<file path="src/rtl/prefix_sum_out_stage_if.sv">
//----------------------------------------------------------------------------
// Module   : prefix_sum_out_stage_if
// Brief    : Input/output handshake bundle for the prefix-adder output stage.
//            SUM_PARITY_EN adds the parity field.
// Revision : 1.0 - initial release
//----------------------------------------------------------------------------
`default_nettype none

interface prefix_sum_out_stage_if #(
  parameter int WIDTH = 22
);
  logic             in_valid;
  logic             in_ready;
  logic [WIDTH:1]   hs;
  logic [WIDTH:1]   P;
  logic [WIDTH:1]   G;
  logic             cin;
  logic             out_valid;
  logic             out_ready;
  logic [WIDTH:1]   sum;
  logic             cout;
  logic             ovf;
  logic             zero;
`ifdef SUM_PARITY_EN
  logic             parity;
`endif

  // Upstream prefix network and downstream consumer side.
  modport master (
    output in_valid, hs, P, G, cin, out_ready,
`ifdef SUM_PARITY_EN
    input  parity,
`endif
    input  in_ready, out_valid, sum, cout, ovf, zero
  );

  // Output stage side.
  modport slave (
    input  in_valid, hs, P, G, cin, out_ready,
`ifdef SUM_PARITY_EN
    output parity,
`endif
    output in_ready, out_valid, sum, cout, ovf, zero
  );
endinterface

`default_nettype wire

</file>
<file path="src/rtl/prefix_sum_out_stage.sv">
//----------------------------------------------------------------------------
// Module   : prefix_sum_out_stage
// Brief    : Folds carry-in into prefix P/G, forms sum/cout/ovf/zero and
//            registers them behind a 2-entry skid buffer. SUM_PARITY_EN
//            adds a registered even-parity output.
// Revision : 1.0 - initial release
//----------------------------------------------------------------------------
`default_nettype none

module prefix_sum_out_stage #(
  parameter int WIDTH = 22
) (
  input  logic                   clk,
  input  logic                   rst_n,
  prefix_sum_out_stage_if.slave  bus
);

`ifdef SUM_PARITY_EN
  localparam int c_RW = WIDTH + 4;
`else
  localparam int c_RW = WIDTH + 3;
`endif

  // State encoding mirrors {M.valid, S.valid}.
  typedef enum logic [1:0] {
    S_EMPTY = 2'b00,
    S_ONE   = 2'b10,
    S_FULL  = 2'b11
  } state_t;

  state_t            r_state;
  state_t            w_state_nxt;
  logic              r_in_ready;
  logic [c_RW-1:0]   r_m_data;
  logic [c_RW-1:0]   r_s_data;

  logic              w_in_fire;
  logic              w_out_fire;
  logic              w_out_valid;
  logic              w_load_m_in;
  logic              w_load_m_skid;
  logic              w_load_s;

  logic [WIDTH:1]    w_c;
  logic [WIDTH:1]    w_sum;
  logic              w_cout;
  logic              w_ovf;
  logic              w_zero;
  logic [c_RW-1:0]   w_res;

  assign w_c[1] = bus.cin;

  generate
    for (genvar gi = 2; gi <= WIDTH; gi++) begin : g_carry
      assign w_c[gi] = bus.G[gi-1] | (bus.P[gi-1] & bus.cin);
    end
  endgenerate

  assign w_cout = bus.G[WIDTH] | (bus.P[WIDTH] & bus.cin);
  assign w_sum  = bus.hs ^ w_c;
  assign w_ovf  = w_c[WIDTH] ^ w_cout;
  assign w_zero = ~|w_sum;

  // Result word layout: {[parity,] zero, ovf, cout, sum}.
`ifdef SUM_PARITY_EN
  assign w_res = {^w_sum, w_zero, w_ovf, w_cout, w_sum};
`else
  assign w_res = {w_zero, w_ovf, w_cout, w_sum};
`endif

  assign w_out_valid = (r_state != S_EMPTY);
  assign w_in_fire   = bus.in_valid & r_in_ready;
  assign w_out_fire  = w_out_valid & bus.out_ready;

  always_comb begin
    w_state_nxt   = r_state;
    w_load_m_in   = 1'b0;
    w_load_m_skid = 1'b0;
    w_load_s      = 1'b0;
    case (r_state)
      S_EMPTY: begin
        if (w_in_fire) begin
          w_load_m_in = 1'b1;
          w_state_nxt = S_ONE;
        end
      end
      S_ONE: begin
        if (w_in_fire && w_out_fire) begin
          w_load_m_in = 1'b1;
        end else if (w_in_fire) begin
          w_load_s    = 1'b1;
          w_state_nxt = S_FULL;
        end else if (w_out_fire) begin
          w_state_nxt = S_EMPTY;
        end
      end
      S_FULL: begin
        // in_ready is low here, so only the drain can happen.
        if (w_out_fire) begin
          w_load_m_skid = 1'b1;
          w_state_nxt   = S_ONE;
        end
      end
      default: begin
        w_state_nxt = S_EMPTY;
      end
    endcase
  end

  always_ff @(posedge clk or negedge rst_n) begin
    if (!rst_n) begin
      r_state    <= S_EMPTY;
      r_in_ready <= 1'b1;
    end else begin
      r_state    <= w_state_nxt;
      r_in_ready <= (w_state_nxt != S_FULL);
    end
  end

  always_ff @(posedge clk or negedge rst_n) begin
    if (!rst_n) begin
      r_m_data <= '0;
      r_s_data <= '0;
    end else begin
      if (w_load_m_in) begin
        r_m_data <= w_res;
      end else if (w_load_m_skid) begin
        r_m_data <= r_s_data;
      end
      if (w_load_s) begin
        r_s_data <= w_res;
      end
    end
  end

  assign bus.in_ready  = r_in_ready;
  assign bus.out_valid = w_out_valid;
  assign bus.sum       = r_m_data[WIDTH-1:0];
  assign bus.cout      = r_m_data[WIDTH];
  assign bus.ovf       = r_m_data[WIDTH+1];
  assign bus.zero      = r_m_data[WIDTH+2];
`ifdef SUM_PARITY_EN
  assign bus.parity    = r_m_data[WIDTH+3];
`endif

endmodule

`default_nettype wire

</file>
<file path="src/flat_wrapper.sv">
// flat-port wrapper written by rule: the top's interface ports become plain ports
module prefix_sum_out_stage_flat 
#(
  parameter int WIDTH = 22
)
  (clk, rst_n, bus_in_valid, bus_hs, bus_P, bus_G, bus_cin, bus_out_ready, bus_in_ready, bus_out_valid, bus_sum, bus_cout, bus_ovf, bus_zero);
  prefix_sum_out_stage_if #(.WIDTH(WIDTH)) bus_i ();
  input  logic clk;
  input  logic rst_n;
  input wire logic [$bits(bus_i.in_valid)-1:0] bus_in_valid;
  input wire logic [$bits(bus_i.hs)-1:0] bus_hs;
  input wire logic [$bits(bus_i.P)-1:0] bus_P;
  input wire logic [$bits(bus_i.G)-1:0] bus_G;
  input wire logic [$bits(bus_i.cin)-1:0] bus_cin;
  input wire logic [$bits(bus_i.out_ready)-1:0] bus_out_ready;
  output wire logic [$bits(bus_i.in_ready)-1:0] bus_in_ready;
  output wire logic [$bits(bus_i.out_valid)-1:0] bus_out_valid;
  output wire logic [$bits(bus_i.sum)-1:0] bus_sum;
  output wire logic [$bits(bus_i.cout)-1:0] bus_cout;
  output wire logic [$bits(bus_i.ovf)-1:0] bus_ovf;
  output wire logic [$bits(bus_i.zero)-1:0] bus_zero;
  assign bus_i.in_valid = bus_in_valid;
  assign bus_i.hs = bus_hs;
  assign bus_i.P = bus_P;
  assign bus_i.G = bus_G;
  assign bus_i.cin = bus_cin;
  assign bus_i.out_ready = bus_out_ready;
  assign bus_in_ready = bus_i.in_ready;
  assign bus_out_valid = bus_i.out_valid;
  assign bus_sum = bus_i.sum;
  assign bus_cout = bus_i.cout;
  assign bus_ovf = bus_i.ovf;
  assign bus_zero = bus_i.zero;
  prefix_sum_out_stage #(.WIDTH(WIDTH)) u_core (.clk(clk), .rst_n(rst_n), .bus(bus_i));
endmodule
</file>
<file path="config.mk">
export PLATFORM = ihp-sg13g2
export DESIGN_NAME = prefix_sum_out_stage_flat
export DESIGN_NICKNAME = d
export VERILOG_FILES = /design/src/rtl/prefix_sum_out_stage_if.sv /design/src/rtl/prefix_sum_out_stage.sv /design/src/flat_wrapper.sv
export SDC_FILE = /design/constraint.sdc
export NUM_CORES = 1
export LEC_CHECK = 0
export ABC_AREA = 0
export BUFFER_PORTS_ARGS = -buffer_cell sg13g2_buf_2
export CORE_UTILIZATION = 41
export DETAILED_ROUTE_END_ITERATION = 12
export PLACE_DENSITY_LB_ADDON = 0.25
export SETUP_SLACK_MARGIN = 0.05
export SYNTH_ARGS = -nofsm -noshare
export SYNTH_HDL_FRONTEND = slang
export SYNTH_SLANG_ARGS = --single-unit
</file>
<file path="constraint.sdc">
create_clock -name clk -period 2.3 [get_ports clk]
set_input_delay 0.345 -clock clk [delete_from_list [all_inputs] [get_ports clk]]
set_output_delay 0.345 -clock clk [all_outputs]
set_load 0.005 [all_outputs]
</file>
==> impl_metrics.ini <==
[synth]
ys_top_cells_by_area = dfrbpq_1 (53%), mux2_1 (23%), xnor2_1 (6.8%)
yosysMostFrequentCell = mux2_1
yosysTopAreaCell = dfrbpq_1
yosys-top-cells-count = mux2_1 (62), dfrbpq_1 (53), a21oi_1 (28)
syn_area_per_cell_sq_um = 22.8
syn_nets = 286
netlist_instances = 215
synth_top_area_share_pct = 53.0
yosysWarnings = 1
synth_cell_type_count = 24
synth-seq-area-share_pct = 53.0
synth.cell_area_sq_um = 4900
ys_ff_latch = 53
ys.flop_type = dfrbpq_1

[floorplanning]
dieArea_sq_um = 20800
die_w_microns = 144
die_h_microns = 144
coreArea_sq_um = 11500
core.rowCount = 28
start_util_pct = 42.4
io-pin-count = 98
tapCellCount = 0

[setup_path]
critical_path_required_ns = 2.40
start_kind = input pin
worstPathMaxFanout = 8
endpoint_kind = flop
path_class = input pin to flop
worstPathArrival_ns = 1.48

[sta]
hold_viol_final = 0
post-route-period-util_pct = 60.3
fin_setup_tns_ns = 0
finClkSkew_ns = 0.00454
finalMaxSlewViolations = 0
hold_ws_ns = 0.302
rsz0062_at_grt = false
tightest_slew_ns = 0.369
setup_ws_ns = 0.914
max_freq_mhz = 721
drv_fanout = 0
relSlewSlack_pct = 85.3
setup_viol = 0
period_minus_slack_ns = 1.39

[global_routing]
grt_overflow = 0
grt_pass1_vias = 2185
grt_pass1_wl_microns = 15000
grt_max_degree = 9
track_usage_pct = 6.46
grt_antenna_before_repair = 0

[drt]
dr_wl_metal4_microns = 120
ant_nets = 0
vias = 1926
wirelength_microns = 9660
route.metal3.wl_microns = 3790
wl_metal2_microns = 5750
dr.first_iter.drc_count = 102
drcViolationCount = 0
wl_per_cell_microns = 28.7
routed_via_density = 5.72
drtPass1Iterations = 4

[power_and_ir_drop]
p_int_mw = 2.38
p_switching_mw = 0.565
swShare_pct = 19.2
p_seq_share_pct = 64.1
p_leak_nw = 380
ir_drop_mv = 7.81
power_frac_comb_pct = 24.4
p_clk_share_pct = 11.5
power_density_nw_per_um2 = 496

[clock_tree]
htreeDepth = 3
cts_setup_buffers = 0
cts_hold_buf = 0
insertion_delay_ns = 0.23
cts_max_path_buffers = 2
clockRootBuffer = buf_4
cts_buffers = 9
ctsResizeCount = 0
tritoncts = built
cts_sinks = 53
clk_pin_slew_ns = 0.05

[flow_run]
cap_violations = 0

[final_layout]
diodes = 0
nets = 407
drive_above_1_share_pct = 34.7
final.fill_count = 673
syn_to_final_growth_pct = 21.3

[place]
portBuffers = 97
detailed_place_hpwl_microns = 7970
dp_slack_ns = 0.697
gp_congestion = 0.536

[min_path]
hold_path.class = flop to flop

[outcome]
outcome = complete, no violations
-- cells in the final DEF (no fill, tap or decap), drive strengths merged, types with 4 or more instances in the layout --
cell,netlist,routed
a21oi,28,28
buf,10,129
dfrbpq,53,53
inv,3,6
mux2,66,66
nor2,6,6
nor2b,5,5
nor4,7,7
o21ai,4,4
xnor2,23,23
-- flip-flops by register name (all words and copies together), names as in the netlist --
name and cells:
u_core.bus.in_ready 1, u_core.r_s_data 25, u_core.r_m_data 25, u_core.r_state 2
-- logic make-up (layout without fill, tap and decap cells) --
kind of cell	Yosys count	in the layout	synth area share, %
compound gates	33	33	6.15
mux	66	66	24.6
buf+inv	13	135	3.41
flops	53	53	53.0
xor+xnor	23	23	6.82
simple gates	27	27	5.97
-- per-stage QoR --
step / utilization, % / std cells / instance area [sq um] / power [mW]
5_1_grt: 51.5 / 337 / 5940 / 3.11
2_1_floorplan: - / 215 / 4900 / 2.33
3_3_place_gp: 50.2 / 325 / 5790 / 2.63
6_report: 51.5 / 337 / 5940 / 2.95
3_5_place_dp: 50.2 / 325 / 5790 / 2.64
4_1_cts: 51.5 / 337 / 5940 / 2.98
-- power groups by stage --
| stage | registers, mW | clock network [mW] | logic (mW) |
|---|---|---|---|
| after floorplan | 1.88 | 0 | 0.448 |
| after global placement | 1.90 | 0 | 0.726 |
| after detailed placement | 1.91 | 0 | 0.729 |
| after CTS | 1.89 | 0.349 | 0.737 |
| after global routing | 1.93 | 0.381 | 0.798 |
| final | 1.89 | 0.339 | 0.719 |
-- layout make-up --
cell class                      instances  area (sq um)  area share (%)
Timing Repair Buffer                  120          1050            17.6
Sequential cell                        53          2600            43.7
Clock buffer                            9           131            2.20
Multi-Input combinational cell        149          2130            35.9
Clock inverter                          3          16.3           0.275
Inverter                                3          16.3           0.275
-- critical path, cell delays in order --
cell,delay (ns)
buf_2,0.07
buf_1,0.17
a21oi_1,0.11
xnor2_1,0.16
nor4_1,0.25
nand4_1,0.24
o21ai_1,0.14
-- per-layer routing --
metal / track usage [%] / share of wire, % / vias up
Metal4: 0 / 1.2 / 0
Metal1: - / - / 1057
Metal3: 9.06 / 39 / 19
Metal5: 0 / 0 / -
Metal2: 17.9 / 60 / 850
-- worst paths after layout --
kind / slack, ns / cells after the start / from / to
setup / recovery: 0.91 / 7 / bus_cin / u_core.r_s_data[24]
hold / removal: 0.30 / 2 / u_core.r_s_data[24] / u_core.r_s_data[24]
setup reg to reg: 0.92 / 6 / u_core.bus.in_ready / u_core.r_s_data[24]
hold reg to reg: 0.30 / 2 / u_core.r_s_data[24] / u_core.r_s_data[24]
max in group asynchronous: 1.40 / 3 / rst_n / u_core.r_m_data[18]
min in group asynchronous: 0.35 / 1 / rst_n / u_core.r_s_data[5]
No activity file was read; power rests on OpenSTA's default activity.
